### src/rtl/z80_int_io_responder.sv
`default_nettype none
// ============================================================================
// Module  : z80_int_io_responder
// Brief   : Interrupt collector and IM2 vector responder with four IO-mapped
//           control registers (PEND, MASK, VEC, STAT).
// Rev     : 1.0 - initial release
// ============================================================================
module z80_int_io_responder #(
    parameter logic [7:0] BASE_PORT = 8'hF0,
    parameter int         EDGE_MODE = 1
) (
    input  logic       clk,
    input  logic       n_reset,
    input  logic [7:0] io_addr,
    input  logic [7:0] io_din,
    output logic [7:0] io_dout,
    output logic       io_dout_en,
    input  logic       n_m1,
    input  logic       n_iorq,
    input  logic       n_rd,
    input  logic       n_wr,
    input  logic [3:0] irq_src,
    input  logic       nmi_src,
    output logic       int_request_int,
    output logic       int_request_nmi
);

    localparam logic [1:0] S_IDLE = 2'd0;
    localparam logic [1:0] S_REQ  = 2'd1;
    localparam logic [1:0] S_ACK  = 2'd2;

    logic [4:0] r_sync1, r_sync2, r_sync3;
    logic [3:0] r_pend;
    logic [7:0] r_mask;
    logic [4:0] r_vec;
    logic [1:0] r_last_src;
    logic [1:0] r_state;
    logic       r_wr_d;
    logic [7:0] r_dout;
    logic       r_dout_en;
    logic       r_int;
    logic       r_nmi;

    logic [4:0] w_hit;
    logic       w_io_sel, w_rd, w_wr_strobe, w_wr_commit, w_ack;
    logic [3:0] w_active, w_clr_wr, w_clr_ack;
    logic [1:0] w_k;
    logic [7:0] w_rdata, w_stat;

    // NMI is always edge-detected so that it yields a single pulse per rise
    assign w_hit[4] = r_sync2[4] & ~r_sync3[4];

    generate
        if (EDGE_MODE != 0) begin : g_edge
            assign w_hit[3:0] = r_sync2[3:0] & ~r_sync3[3:0];
        end else begin : g_level
            assign w_hit[3:0] = r_sync2[3:0];
        end
    endgenerate

    assign w_io_sel    = ~n_iorq & n_m1 & (io_addr[7:2] == BASE_PORT[7:2]);
    assign w_rd        = w_io_sel & ~n_rd;
    assign w_wr_strobe = w_io_sel & ~n_wr;
    assign w_wr_commit = w_wr_strobe & ~r_wr_d;
    assign w_ack       = ~n_m1 & ~n_iorq;
    assign w_active    = r_pend & r_mask[3:0];
    assign w_stat      = {(r_state != S_IDLE), 5'b0, r_last_src};

    always_comb begin
        w_k = 2'd0;
        for (int i = 3; i >= 0; i--) begin
            if (w_active[i]) w_k = 2'(i);
        end
    end

    always_comb begin
        case (io_addr[1:0])
            2'd0:    w_rdata = {4'b0, r_pend};
            2'd1:    w_rdata = r_mask;
            2'd2:    w_rdata = {r_vec, 3'b0};
            default: w_rdata = w_stat;
        endcase
    end

    assign w_clr_wr  = (w_wr_commit && io_addr[1:0] == 2'd0) ? io_din[3:0] : 4'b0;
    assign w_clr_ack = (r_state == S_REQ && w_ack && w_active != 4'b0) ? (4'b0001 << w_k) : 4'b0;

    always_ff @(posedge clk) begin
        if (!n_reset) begin
            r_sync1    <= 5'b0;
            r_sync2    <= 5'b0;
            r_sync3    <= 5'b0;
            r_pend     <= 4'b0;
            r_mask     <= 8'h00;
            r_vec      <= 5'b0;
            r_last_src <= 2'd0;
            r_state    <= S_IDLE;
            r_wr_d     <= 1'b0;
            r_dout     <= 8'h00;
            r_dout_en  <= 1'b0;
            r_int      <= 1'b0;
            r_nmi      <= 1'b0;
        end else begin
            r_sync1 <= {nmi_src, irq_src};
            r_sync2 <= r_sync1;
            r_sync3 <= r_sync2;
            r_wr_d  <= w_wr_strobe;
            // OR-ing the new hits last makes a same-cycle set win over any clear
            r_pend  <= (r_pend & ~w_clr_wr & ~w_clr_ack) | w_hit[3:0];
            r_nmi   <= w_hit[4];

            if (w_wr_commit) begin
                case (io_addr[1:0])
                    2'd1:    r_mask <= io_din;
                    2'd2:    r_vec  <= io_din[7:3];
                    default: ;
                endcase
            end

            case (r_state)
                S_IDLE: begin
                    if (w_ack) begin
                        r_dout    <= 8'hFF;
                        r_dout_en <= 1'b1;
                        r_int     <= 1'b0;
                        r_state   <= S_ACK;
                    end else begin
                        r_dout    <= w_rd ? w_rdata : 8'h00;
                        r_dout_en <= w_rd;
                        if (w_active != 4'b0) begin
                            r_int   <= 1'b1;
                            r_state <= S_REQ;
                        end
                    end
                end
                S_REQ: begin
                    if (w_ack) begin
                        r_int     <= 1'b0;
                        r_dout_en <= 1'b1;
                        r_state   <= S_ACK;
                        if (w_active != 4'b0) begin
                            r_last_src <= w_k;
                            r_dout     <= {r_vec, w_k, 1'b0};
                        end else begin
                            r_dout <= 8'hFF;
                        end
                    end else begin
                        r_dout    <= w_rd ? w_rdata : 8'h00;
                        r_dout_en <= w_rd;
                        if (w_active == 4'b0) begin
                            r_int   <= 1'b0;
                            r_state <= S_IDLE;
                        end
                    end
                end
                S_ACK: begin
                    if (n_iorq) begin
                        r_dout    <= 8'h00;
                        r_dout_en <= 1'b0;
                        r_state   <= S_IDLE;
                    end
                end
                default: begin
                    r_dout    <= 8'h00;
                    r_dout_en <= 1'b0;
                    r_int     <= 1'b0;
                    r_state   <= S_IDLE;
                end
            endcase
        end
    end

    assign io_dout         = r_dout;
    assign io_dout_en      = r_dout_en;
    assign int_request_int = r_int;
    assign int_request_nmi = r_nmi;

endmodule
`default_nettype wire

### config.mk
export PLATFORM = ihp-sg13g2
export DESIGN_NAME = z80_int_io_responder
export DESIGN_NICKNAME = d
export VERILOG_FILES = /design/src/rtl/z80_int_io_responder.sv
export SDC_FILE = /design/constraint.sdc
export NUM_CORES = 1
export LEC_CHECK = 0
export BUFFER_PORTS_ARGS = -buffer_cell sg13g2_buf_2
export CORE_AREA = 24 24 108 111
export DETAILED_ROUTE_END_ITERATION = 12
export DIE_AREA = 0 0 132 135
export GPL_TIMING_DRIVEN = 0
export HOLD_SLACK_MARGIN = 0.03
export PLACE_DENSITY = 0.82
export SYNTH_ARGS = -nofsm -noshare
export SYNTH_HDL_FRONTEND = slang
export SYNTH_SLANG_ARGS = --single-unit
export TNS_END_PERCENT = 100
### constraint.sdc
create_clock -name clk -period 3.1 [get_ports clk]
set_input_delay 0.775 -clock clk [delete_from_list [all_inputs] [get_ports clk]]
set_output_delay 0.775 -clock clk [all_outputs]
set_load 0.005 [all_outputs]
# Word-level counts from Yosys, hierarchy flattened
# Index checks and enable logic that the tools add are counted.
# W data, S select, Z words.
# totals
register_bits,48
# op_classes
n_eq_ne,8
shifts,1
muxes,27
n_bitwise,22
reduce_logical,14
# op_table
cell,count
$pmux W8 S3,2
$mux W8,5
$mux W2,9
$and A4 B4 Y4,4
$not A4 Y4,3
$reduce_and A3 Y1,3
$mux W4,2
$and A1 B1 Y1,7
$not A1 Y1,7
$eq A6 B6 Y1 const B,1
$mux W1,6
$pmux W2 S3,1
$eq A2 B1 Y1 const B,2
$eq A2 B2 Y1 const B,2
$logic_not A2 Y1,2
$logic_not A4 Y1,1
$or A4 B4 Y4,1
$reduce_and A2 Y1,2
$reduce_bool A4 Y1,1
$shl A1 B2 Y4 const A,1
$logic_and A1 B1 Y1,3
$ne A3 B2 Y1 const B,1
$ne A3 B3 Y1 const B,1
$pmux W1 S3,1
other kinds (4),4

# Longest topological paths before layout
# Gate-level depths: netlist of the first run.
# depth
ltp_word,11
depth_mapped,6
ltp_nobuf,5

# Worst setup path after synthesis of the first run
# Ideal clock, no wire load.
# synth_timing
path_type,input -> register
from,input io_addr[4]
to,register r_mask[0]
setup_ps,117
t_arrival_ps,1693
required_time_ps,2983
slack_ps,1290
path_stages,6
cell_sequence,nor2b_2 -> nand4_1 -> or4_1 -> buf_4 -> mux2_1 -> and2_1
# synth_via
elab_chain_cells,5
# synth_rtl
element,line_no,text
from (decl),14,"input logic [7:0] io_addr,"
$eq A6 B6 Y1,61,assign w_io_sel = ~n_iorq & n_m1 & (io_addr[7:2] == BASE_PORT[7:2]);
$and A1 B1 Y1,61,
$and A1 B1 Y1,63,assign w_wr_strobe = w_io_sel & ~n_wr;
$and A1 B1 Y1,64,assign w_wr_commit = w_wr_strobe & ~r_wr_d;
$reduce_and A2 Y1 (no line),--,
to (signal assigned),114,2'd1: r_mask <= io_din;
to (decl),34,logic [7:0] r_mask;
# Every way passes these cells.
# A chain may end at the register's enable or synchronous reset.

# Worst setup path after layout of the first run
# layout_timing
from,input io_addr[4]
to,"register r_dout[3], in the netlist io_dout[3]"
# layout_via
elab_chain_cells,6
# layout_rtl
element,line_no,text
$eq A6 B6 Y1 (*),61,
$and A1 B1 Y1 (*),61,
$and A1 B1 Y1 (*),62,assign w_rd = w_io_sel & ~n_rd;
$mux W8 (*),"128, 148",
$mux W8 (on tied branches),"137, 122",
$pmux W8 S3 (*),120,case (r_state)
to (signal assigned),128,r_dout <= w_rd ? w_rdata : 8'h00;
to (signal assigned),143,"r_dout <= {r_vec, w_k, 1'b0};"
to (signal assigned),148,r_dout <= w_rd ? w_rdata : 8'h00;
to (decl),39,logic [7:0] r_dout;
# Every way passes the cells marked *; elsewhere a longest branch is shown, timed or not.

==> impl_summary.md, run 1 <==
Finish
The number of antenna diodes is 0. The share of cells above drive strength 1 is 0.161. Fill cells in the final layout number 340. After routing the design area is around 4900 um^2. The layout overhead on the synthesized area is 21.2%. The final net count is 345.

The number of standard cells in the layout, taps in and fillers out is ~320.

Route
The number of DRC markers after the initial detailed-route iteration is 139. After detailed routing, the average wire length per cell comes to 23.3 um. Dividing the detail-routed via count by the number of cells gives roughly 5.3. The final antenna-violating net count is 0. After detailed routing, the number of remaining DRC violations is 0. For this block, the via count after detailed routing is 1682. Detailed routing placed a total of 232 um of wire on Metal4.

The Metal2 wire length is 4.27 mm. Detailed routing placed a total of 2.87 mm of wire on Metal3. Wires add up to around 7.4 mm.

The total iterations of the first detailed-routing run is 4.

Timing
In the final timing run, aggregate negative setup slack is 0 ps. The total count of max-transition violations in the final report came to 0. The final worst-path cycle share is 0.597. For the pin with the worst max-slew slack, the measured transition is 424 ps. The count of endpoints failing hold in the final timing report came to 0. The number of max-fanout violations in the final report was 0. The number of setup violations in the final report is 0. The highest attainable clock frequency is 0.540 GHz. The worst pin sits at a relative slew slack of 0.831. The worst-case clock skew is 9.50 ps. The clock period could shrink to 1850 ps. Setup repair after global routing left no endpoint under its margin. The final worst hold slack is between 200 and 250 ps.

GRT
The first global-routing pass estimated 11.2 mm of wire. Entering global routing, the biggest net connects 9 pins. Summed over all layers, the global routing overflow is 0. The via count of the first global-routing pass is 1712. The initial antenna violation count is 0. Across every metal layer, demand over resource in global routing totals 0.0588.

Clock tree
The clock edge transition at the registers on the reported setup and hold paths is about 50 ps. The clock sink count is 48. The number of hold-repair buffers added at the cts stage is 0. The clock reaches the later pin of the worst-skew pair after roughly 230 ps. The count of buffers added by post-CTS timing repair for setup is 0.

The maximum level of the CTS H-tree is 3. The library cell used as clock root buffer is sg13g2_buf_4. In this run, post-CTS repair resized a total of 0 instances. Buffers inserted during clock tree synthesis total 9. No sink is reached through more buffers than the 2 on the longest clock path. TritonCTS built the clock tree.

Placed design
The final weighted congestion in routability-driven placement is around 0.52. The cell count after placement is between 300 and 400. The half-perimeter wire length of the detailed placement result is roughly 5.9 mm.

The count of port buffers added during placement is 36. In this run the cell area measured after placement is around 4800 um^2.

Synthesis
The netlist area before placement is 4040 um^2. For this run, the number of Yosys warnings is 1. Ranked by total cell area, the synthesized netlist is headed by sg13g2_dfrbpq_1 58%, sg13g2_and2_1 7.4%, sg13g2_mux2_1 6.7%. Of the synthesized area, sequential elements account for 0.581. The count of state elements after synthesis is 48. The number of different library cells used by synthesis comes to 26. Of the post-synthesis cell area, the dominant cell type holds 0.581. The largest total area in the synthesized netlist belongs to sg13g2_dfrbpq_1.

The cell count after synthesis is 216. Averaged over all synthesized cells, the footprint is 18.7 um^2.

Floorplan
The well-tap cell count is 0. For this configuration, the core starts out at a cell density of 0.579. The placement row count is 22. In this run the vertical extent of the chip is 135 um. The standard cell core area is 6990 um^2.

For this design the top-level I/O count stands at 38. The area of the die is 17800 um^2. The die span in x is 132 um.

Power and ir drop
The largest voltage drop on the vdd net is 2.02 mV. The overall power after layout is 0.00116 W. The power density over the cells is 236 nW/um^2. The leakage power of the design is 153 nW.

Run status
The run finished with clean final reports.

Critical path
The startpoint-to-endpoint class of the critical path is in2reg. The maximum fanout along the worst path is 7. The setup check on the worst reg-to-reg path leaves a slack of 1830 ps.

At the worst endpoint, the arrival time is 1950 ps. STA classifies the critical path endpoint as a flip-flop. The kind of start point of the critical path is a primary input.

The worst endpoint required time is 3200 ps.

Min path
The path type of the worst min-delay path is reg2reg.

Run
The number of max-cap violations is 0.
[report_power, final]
group          switching [W]  total [W]  internal (W)
clock               0.000127   0.000234      0.000107
combinational      0.0000363  0.0000627     0.0000264
sequential        0.00000529   0.000861      0.000855
total               0.000168    0.00116      0.000988
[registers in the layout, summed over array words and instances, names as in the netlist, 2 cells and up]
register and cells:
io_dout 8, r_last_src 2, r_mask 8, r_pend 4
r_state 2, r_sync1 5, r_sync2 5, r_sync3 5
r_vec 5
[area by class of cell]
cell class	instances	area [um^2]	area share
Buffer	9	79.8	0.0163
Clock buffer	9	131	0.0267
Inverter	11	59.9	0.0122
Multi-Input combinational cell	147	1550	0.315
Sequential cell	48	2350	0.480
Tie cell	48	348	0.0711
Timing Repair Buffer	44	385	0.0785
[per-stage QoR]
| step | util | setup slack [ps] |
|---|---|---|
| floorplan | - | 1290 |
| global placement | 0.675 | 1080 |
| detailed placement | 0.683 | 1050 |
| CTS | 0.702 | 1270 |
| global route | 0.702 | 1160 |
| finish | 0.702 | 1250 |
[placed cells by master (no fill, tap or decap), types with 3 or more instances in the layout]
master and n:
sg13g2_a21o_1 4, sg13g2_a21oi_1 10, sg13g2_a221oi_1 10, sg13g2_a22oi_1 5
sg13g2_and2_1 33, sg13g2_buf_1 15, sg13g2_buf_2 36, sg13g2_buf_4 11
sg13g2_dfrbpq_1 48, sg13g2_inv_1 11, sg13g2_mux2_1 15, sg13g2_nand2_1 15
sg13g2_nand2b_1 6, sg13g2_nand3_1 3, sg13g2_nor2_1 12, sg13g2_nor2b_1 5
sg13g2_nor3_1 3, sg13g2_o21ai_1 15, sg13g2_tiehi 48
[path summary, 6_finish.rpt]
path | start | to | cells past startpoint
worst max-delay path | io_addr[4] | io_dout[3]$_SDFFE_PN0P_ | 6
worst min-delay path | r_sync3[4]$_SDFF_PN0_ | int_request_nmi$_SDFF_PN0_ | 1
worst max register to register | r_state[1]$_SDFFE_PN0P_ | io_dout[0]$_SDFFE_PN0P_ | 6
worst min register to register | r_sync3[4]$_SDFF_PN0_ | int_request_nmi$_SDFF_PN0_ | 1
[critical path, stage by stage]
cell and delay (ps):
sg13g2_buf_2 50, sg13g2_nor2b_2 90, sg13g2_nand4_1 380, sg13g2_o21ai_1 400, sg13g2_a221oi_1 170, sg13g2_nor2_1 100
[synthesized netlist by cell type]
cell type	number
sg13g2_a221oi_1	10
sg13g2_a21o_1	4
sg13g2_mux2_1	15
sg13g2_nand4_1	2
sg13g2_dfrbpq_1	48
sg13g2_inv_1	11
sg13g2_nand2_1	15
sg13g2_buf_4	2
sg13g2_or3_1	1
sg13g2_nor4_2	1
sg13g2_nor3_2	1
sg13g2_or4_1	2
sg13g2_a22oi_1	5
sg13g2_nor2b_1	5
sg13g2_nor2b_2	2
sg13g2_nor2_1	12
sg13g2_or2_1	1
sg13g2_buf_1	7
sg13g2_nor3_1	3
sg13g2_nand3_1	3
sg13g2_nor4_1	1
sg13g2_tiehi	1
sg13g2_o21ai_1	15
sg13g2_a21oi_1	10
sg13g2_and2_1	33
sg13g2_nand2b_1	6
[cells by family (layout without fill, tap and decap cells)]
family | after synthesis | in the layout | synth area share
simple gates | 88 | 88 | 0.197
flops | 48 | 48 | 0.581
compound gates | 44 | 44 | 0.118
buf+inv | 20 | 73 | 0.0345
mux | 15 | 15 | 0.0673
other cells | 1 | 48 | 0.00179
[per-layer routing]
metal   up-vias  track usage  share of wire
Metal1      937            -              -
Metal2      712        0.163           0.58
Metal3       33       0.0821           0.39
Metal4        0     0.000794          0.031
Metal5        -            0              0
(Power assumes the default switching activity.)
==> run 2: changes to the inputs <==
CORE_AREA = 24 24 115 118   (was 24 24 108 111)
DIE_AREA = 0 0 139 142   (was 0 0 132 135)
PLACE_DENSITY = 0.74   (was 0.82)
clock period = 1.6 ns   (was 3.1 ns; I/O delays follow)
==> impl_summary.md, run 2 (synthesis gave the netlist of run 1 again) <==
Timing
Setup repair after global routing left no endpoint under its margin. In the final timing run, aggregate negative setup slack is 0 ps. The time the final worst path needs with I/O delays and setup is 1470 ps. The worst-case clock skew is 6.43 ps. The highest attainable clock frequency is 0.679 GHz. The number of max-fanout violations in the final report is 0. The worst-margin pin slew is 424 ps. The worst pin sits at a relative slew slack of 0.831.

The count of endpoints failing hold in the final timing report is 0. The total count of max-transition violations in the final report is 0. The number of setup violations in the final report is 0. Of the available clock period, the critical path in the final layout requires 0.921.

Run status
The flow ran to the end, and the final reports show no timing, DRC or antenna violations.

Critical path
The kind of start point of the critical path is a primary input. The number of buffers and inverters on the critical path is 1. Counting cells, the worst reg-to-reg path comes to 6. Traced cell by cell, the critical path runs through buf_2 -> nor2b_2 -> nand4_1 -> nor4_1 -> a221oi_1 -> nor2_1. The maximum fanout along the worst path is 7.

The setup slack on the worst flop-to-flop path is between 300 and 400 ps. The arrival time at the worst endpoint is 1580 ps. The delay contributed by the slowest stage of the critical path is 390 ps. The critical register-to-register path endpoint is io_dout[5]$_SDFFE_PN0P_.

The worst setup path is of the in2reg kind. The startpoint of the worst-slack reg-to-reg timing path is r_state[1]$_SDFFE_PN0P_. The critical path capture point type is a flip-flop. The cell class contributing the biggest share of worst-path delay is simple AND/OR/NAND/NOR gates. The slowest stage of the critical path is the sg13g2_nor4_1 cell. For the worst setup path, the data required time is 1700 ps.

Placed design
The final weighted congestion in routability-driven placement is roughly 0.52. The cell count after placement is approximately 310. The half-perimeter wire length of the detailed placement result is 5.66 mm.

Port buffering added 36 buffers.

GRT
The via count of the first global-routing pass came to 1715. In the global route stage, overall resource usage came out at 0.0515. The first global-routing pass estimated between 10 and 15 mm of wire. The largest net degree at the start of global routing is 9. After global routing the overflow that remains totals 0. The initial antenna violation count is 0.

Route
After detailed routing, the average wire length per cell comes to 22.6 um. The total via count in the routed design is 1642. The routed design uses ~2.8 mm of Metal3 wire. Before antenna repair, the detailed router went through 4 iterations. The number of DRC markers after the initial detailed-route iteration is 97. Wire segments on Metal4 add up to 144 um in the final route.

The via-per-instance ratio is 5.20. The count of nets left with antenna violations once routing finished came out at 0. The number of remaining DRC errors is 0. The top routing layer in use is Metal4.

After detailed routing, the wire length on Metal2 is 4.15 mm. The overall routed net length is 7.13 mm.

Power and ir drop
The largest voltage drop on the vdd net is ~6.0 mV. The analysis attributes to cell leakage a power of 225 nW. Dividing total power by cell area gives a power density of 456 nW/um^2.

Floorplan
38 I/O pins were placed. The floorplan step set the die height to around 140 um. The floorplan has 24 rows.

The starting density of the core is 0.491. The floorplan step defined a die boundary enclosing 19700 um^2. The core region is 8230 um^2. Measured along the x axis, the die boundary spans 139 um. Across the placement rows, the number of tap cells is 0.

Clock tree
The clock sink count is 48. The number of gates resized after CTS is 0. The buffer levels on the longest clock path is 2. The clock edge transition at the registers on the reported setup and hold paths is 50 ps.

The CTS tree is built. The later pin in the worst-skew pair is clocked with a latency of around 230 ps. Clock tree synthesis inserted a total of 9 buffers. The number of hold-repair buffers added at the cts stage is 0. The count of buffers added by post-CTS timing repair for setup is 0.

In this run the clock root is driven by a sg13g2_buf_4. The clock tree synthesis step divided the H-tree into 3 levels.

Min path
The number of cells traversed by the worst hold path is 1. In this run the worst hold path is classified as reg2reg. The beginning of the worst hold path is r_sync3[4]$_SDFF_PN0_. The sink of the worst hold path is int_request_nmi$_SDFF_PN0_.

Finish
In the final layout, the share of cells above drive strength 1 is 0.161. The layout overhead on the synthesized area is 21.2%. The top cell types in the final layout, fill and taps aside, are 48 x sg13g2_dfrbpq_1, 48 x sg13g2_tiehi, 36 x sg13g2_buf_2.

Fill cells in the final layout number 465. The number of standard cells in the layout, taps in and fillers out is 316. Across the whole layout, storage elements account for 2350 um^2.

The footprint of the multi-input gates is 1550 um^2. The repair_antennas step left the layout with diodes totalling 0. For this run, the post-layout net count is 345.

Run
The number of max-cap violations is 0.
==> run 2: how the worst max path moves through the flow <==
stage,start,endpoint,slack [ps],depth (start not counted)
CTS,n_m1,io_dout[5]$_SDFFE_PN0P_,130,6
global placement,io_addr[4],io_dout[5]$_SDFFE_PN0P_,-60,6
detailed placement,io_addr[4],io_dout[5]$_SDFFE_PN0P_,-110,6
floorplan,io_addr[4],r_mask[0]$_SDFFE_PN0P_,160,6
finish,io_addr[4],io_dout[5]$_SDFFE_PN0P_,130,6
global route,io_addr[4],io_dout[5]$_SDFFE_PN0P_,0.8,6
==> run 2: final cells by class <==
type                    count  area share
multi-input cells         147       0.315
inverters                  11      0.0122
clock buffers               9      0.0267
flip-flops and latches     48       0.480
repair buffers             44      0.0785
tie cells                  48      0.0711
plain buffers               9      0.0163
==> run 2: metal layers <==
metal | up-vias | global-route usage
Metal1 | 939 | -
Metal2 | 683 | 0.138
Metal3 | 20 | 0.0762
Metal4 | 0 | 0
Metal5 | - | 0
==> run 2: report_power, final <==
group | internal (W) | total, W | switching (W)
Combinational | 0.0000512 | 0.000120 | 0.0000685
Sequential | 0.00166 | 0.00167 | 0.00000968
Clock | 0.000207 | 0.000451 | 0.000244
Total | 0.00191 | 0.00224 | 0.000322
==> run 2: through the flow <==
stage | utilization | instance area [um^2] | worst slack, ps | hold slack, ps | total power [W]
global placement | 0.573 | 4710 | -55.6 | 218 | 0.00180
floorplan | - | 4390 | 165 | 214 | 0.00175
CTS | 0.595 | 4900 | 129 | 236 | 0.00226
global route | 0.595 | 4900 | 0.818 | 251 | 0.00232
finish | 0.595 | 4900 | 127 | 232 | 0.00224
detailed placement | 0.580 | 4770 | -108 | 223 | 0.00181
==> run 2: worst reg2reg max path: cells and delay by family (launching register included) <==
family / cells / stage delay [ps]
compound gates: 2 / 410
simple gates: 3 / 380
flops: 1 / 200
buf+inv: 1 / 160
==> run 3: changes to the inputs <==
CORE_AREA = 24 24 129 106   (was 24 24 115 118)
DIE_AREA = 0 0 153 130   (was 0 0 139 142)
==> impl_summary.md, run 3 (synthesis gave the netlist of run 1 again) <==
Run
The tool flagged a number of max-cap violations equal to 0.

GRT
The via count of the first global-routing pass was about 1700. Across every metal layer, demand over resource in global routing totals 0.0497. The total overflow reported by the global router is 0. Entering global routing, the biggest net connects 9 pins. The initial antenna violation count is 0. The first global-routing pass estimated 11.0 mm of wire.

Route
For this block, the via count after detailed routing is 1659. After the first detailed-routing iteration, the DRC count stood at 77. The average detailed-routed wire length per instance is 22.2 um. The overall routed net length is approximately 7.0 mm. The Metal4 layer wire length in the routed design is 247 um. The number of remaining DRC errors is 0. The routed design uses 3.07 mm of Metal3 wire. After detailed routing, the wire length on Metal2 is 3.69 mm.

The detail route stage leaves a number of antenna-violating nets equal to 0. The total iterations of the first detailed-routing run is 4. Using the TritonRoute via totals, the vias-per-cell ratio works out to 5.25.

Floorplan
The flow inserted 0 tap cells. After floorplanning, the core was divided into 21 placement rows. 38 I/O pins were placed. The die span in x is 153 um. The die is 130 um tall.

The floorplan step defined a die boundary enclosing ~20000 um^2. The starting density of the core is 0.487. The core region is slightly above 8000 um^2.

Power and ir drop
Of the total power, the share spent switching nets is 0.142. The internal power of the cells is 0.00192 W. The power density over the cells is 454 nW/um^2. The analysis attributes to cell leakage a power of between 200 and 250 nW. Of the total power, registers draw 0.747. Of the total power, the clock network draws 0.199.

The largest voltage drop on the vdd net is 4.07 mV. The net switching power is 0.000316 W. The share of total power in combinational logic is 0.054.

Timing
The total count of max-transition violations in the final report is 0. The number of max-fanout violations in the final report was 0. Across all setup checks in the final design, the least slack found is 116 ps. In this run the tightest slew margin relative to its limit is 0.822. Setup violations remaining at the end of the flow were counted as 0. The highest attainable clock frequency is 0.674 GHz. The worst-case clock skew is 4.13 ps. The final worst-path cycle share is 0.927. On the final layout, the worst hold slack is approximately 240 ps.

The time the final worst path needs with I/O delays and setup is 1480 ps. The count of endpoints failing hold in the final timing report is 0. The worst-margin pin slew is 445 ps. Setup repair after global routing left no endpoint under its margin.

Min path
The min-delay analysis places its worst path in the category reg2reg.

Placed design
The minimum setup slack after placement is -137 ps. Buffers placed on the I/O ports in this run total 36. The congestion estimate from routability-driven global placement came to around 0.52. Summed over all nets, the half-perimeter wirelength after detailed placement is about 5.7 mm.

Clock tree
Hold repair after CTS inserted 0 buffers. Once the clock tree was built, the resizer swapped 0 gates to a different size. The CTS tree is built. Clock tree synthesis found a total of 48 sinks.

The H-tree was split into 3 levels. The clock latency reported for the late side of the worst-skew pair is 230 ps. The clock edge transition at the registers on the reported setup and hold paths is 50 ps. In this run the deepest clock path goes through 2 buffers. The tree is rooted in a sg13g2_buf_4. The number of clock buffers added by TritonCTS is 9. The count of buffers added by post-CTS timing repair for setup is 0.

Critical path
The worst setup path is captured at a flip-flop. The arrival time at the worst endpoint is approximately 1600 ps. Of all nets on the critical path, the largest fanout is 7. The worst endpoint required time is 1700 ps.

STA classifies the critical path startpoint as a primary input. The critical path in this run is classified as in2reg.

Finish
The library cells used most frequently in the layout, excluding fill and tap cells, are 48 x sg13g2_dfrbpq_1, 48 x sg13g2_tiehi, 36 x sg13g2_buf_2. The net count of the finished layout is approximately 350. The sequential standard cell area is 2350 um^2.

Fill cells in the final layout number 440. Of the cells placed in the final design, the portion with a size suffix greater than 1 is 0.165. The layout overhead on the synthesized area is 21.4%. The number of antenna diodes in the final layout is 0. Summing all multi-input logic gate instances after layout gives 1560 um^2.

Run status
The run finished with clean final reports.
run 3: cell count changes in the layout (fill, tap and decap cells not counted):
| cell | delta |
|---|---|
| sg13g2_nor4_2 | +1 |
| sg13g2_nor4_1 | -1 |
run 3: layout make-up:
| type | count | area share |
|---|---|---|
| plain buffers | 9 | 0.0163 |
| inverters | 11 | 0.0122 |
| flip-flops and latches | 48 | 0.479 |
| tie cells | 48 | 0.0709 |
| clock buffers | 9 | 0.0266 |
| repair buffers | 44 | 0.0783 |
| multi-input cells | 147 | 0.317 |
run 3: through the flow:
stage	utilization	cell area [um^2]	power, W	std cells	TNS [ps]
floorplan	-	4390	0.00175	263	0
global placement	0.567	4710	0.00180	299	-738
detailed placement	0.574	4770	0.00181	307	-1210
CTS	0.590	4900	0.00225	316	0
global route	0.591	4910	0.00231	316	0
finish	0.591	4910	0.00223	316	0
run 3: power by group through the flow:
stage | combinational, W | clock [W] | sequential [W]
after floorplan | 0.0000617 | 0 | 0.00169
after global placement | 0.000110 | 0 | 0.00169
after detailed placement | 0.000119 | 0 | 0.00169
after CTS | 0.000119 | 0.000466 | 0.00167
after global routing | 0.000137 | 0.000511 | 0.00167
final | 0.000120 | 0.000444 | 0.00167
run 3: path summary, 6_finish.rpt:
kind,from,end,slack (ps),cells past startpoint
hold reg to reg,r_sync3[4]$_SDFF_PN0_,int_request_nmi$_SDFF_PN0_,240,1
setup reg to reg,r_state[1]$_SDFFE_PN0P_,io_dout[5]$_SDFFE_PN0P_,360,6
hold / removal,r_sync3[4]$_SDFF_PN0_,int_request_nmi$_SDFF_PN0_,240,1
setup / recovery,io_addr[4],io_dout[5]$_SDFFE_PN0P_,120,6
run 3: critical path, cell delays in order:
cell,delay [ps]
sg13g2_buf_2,50
sg13g2_nor2b_2,90
sg13g2_nand4_1,390
sg13g2_o21ai_1,380
sg13g2_a221oi_1,190
sg13g2_nor2_1,80
run 3: layer usage:
metal   vias to the layer above  global-route usage  share of wire
Metal1                      942                   -              -
Metal2                      682               0.123           0.53
Metal3                       35              0.0806           0.44
Metal4                        0                   0          0.035
Metal5                        -                   0              0
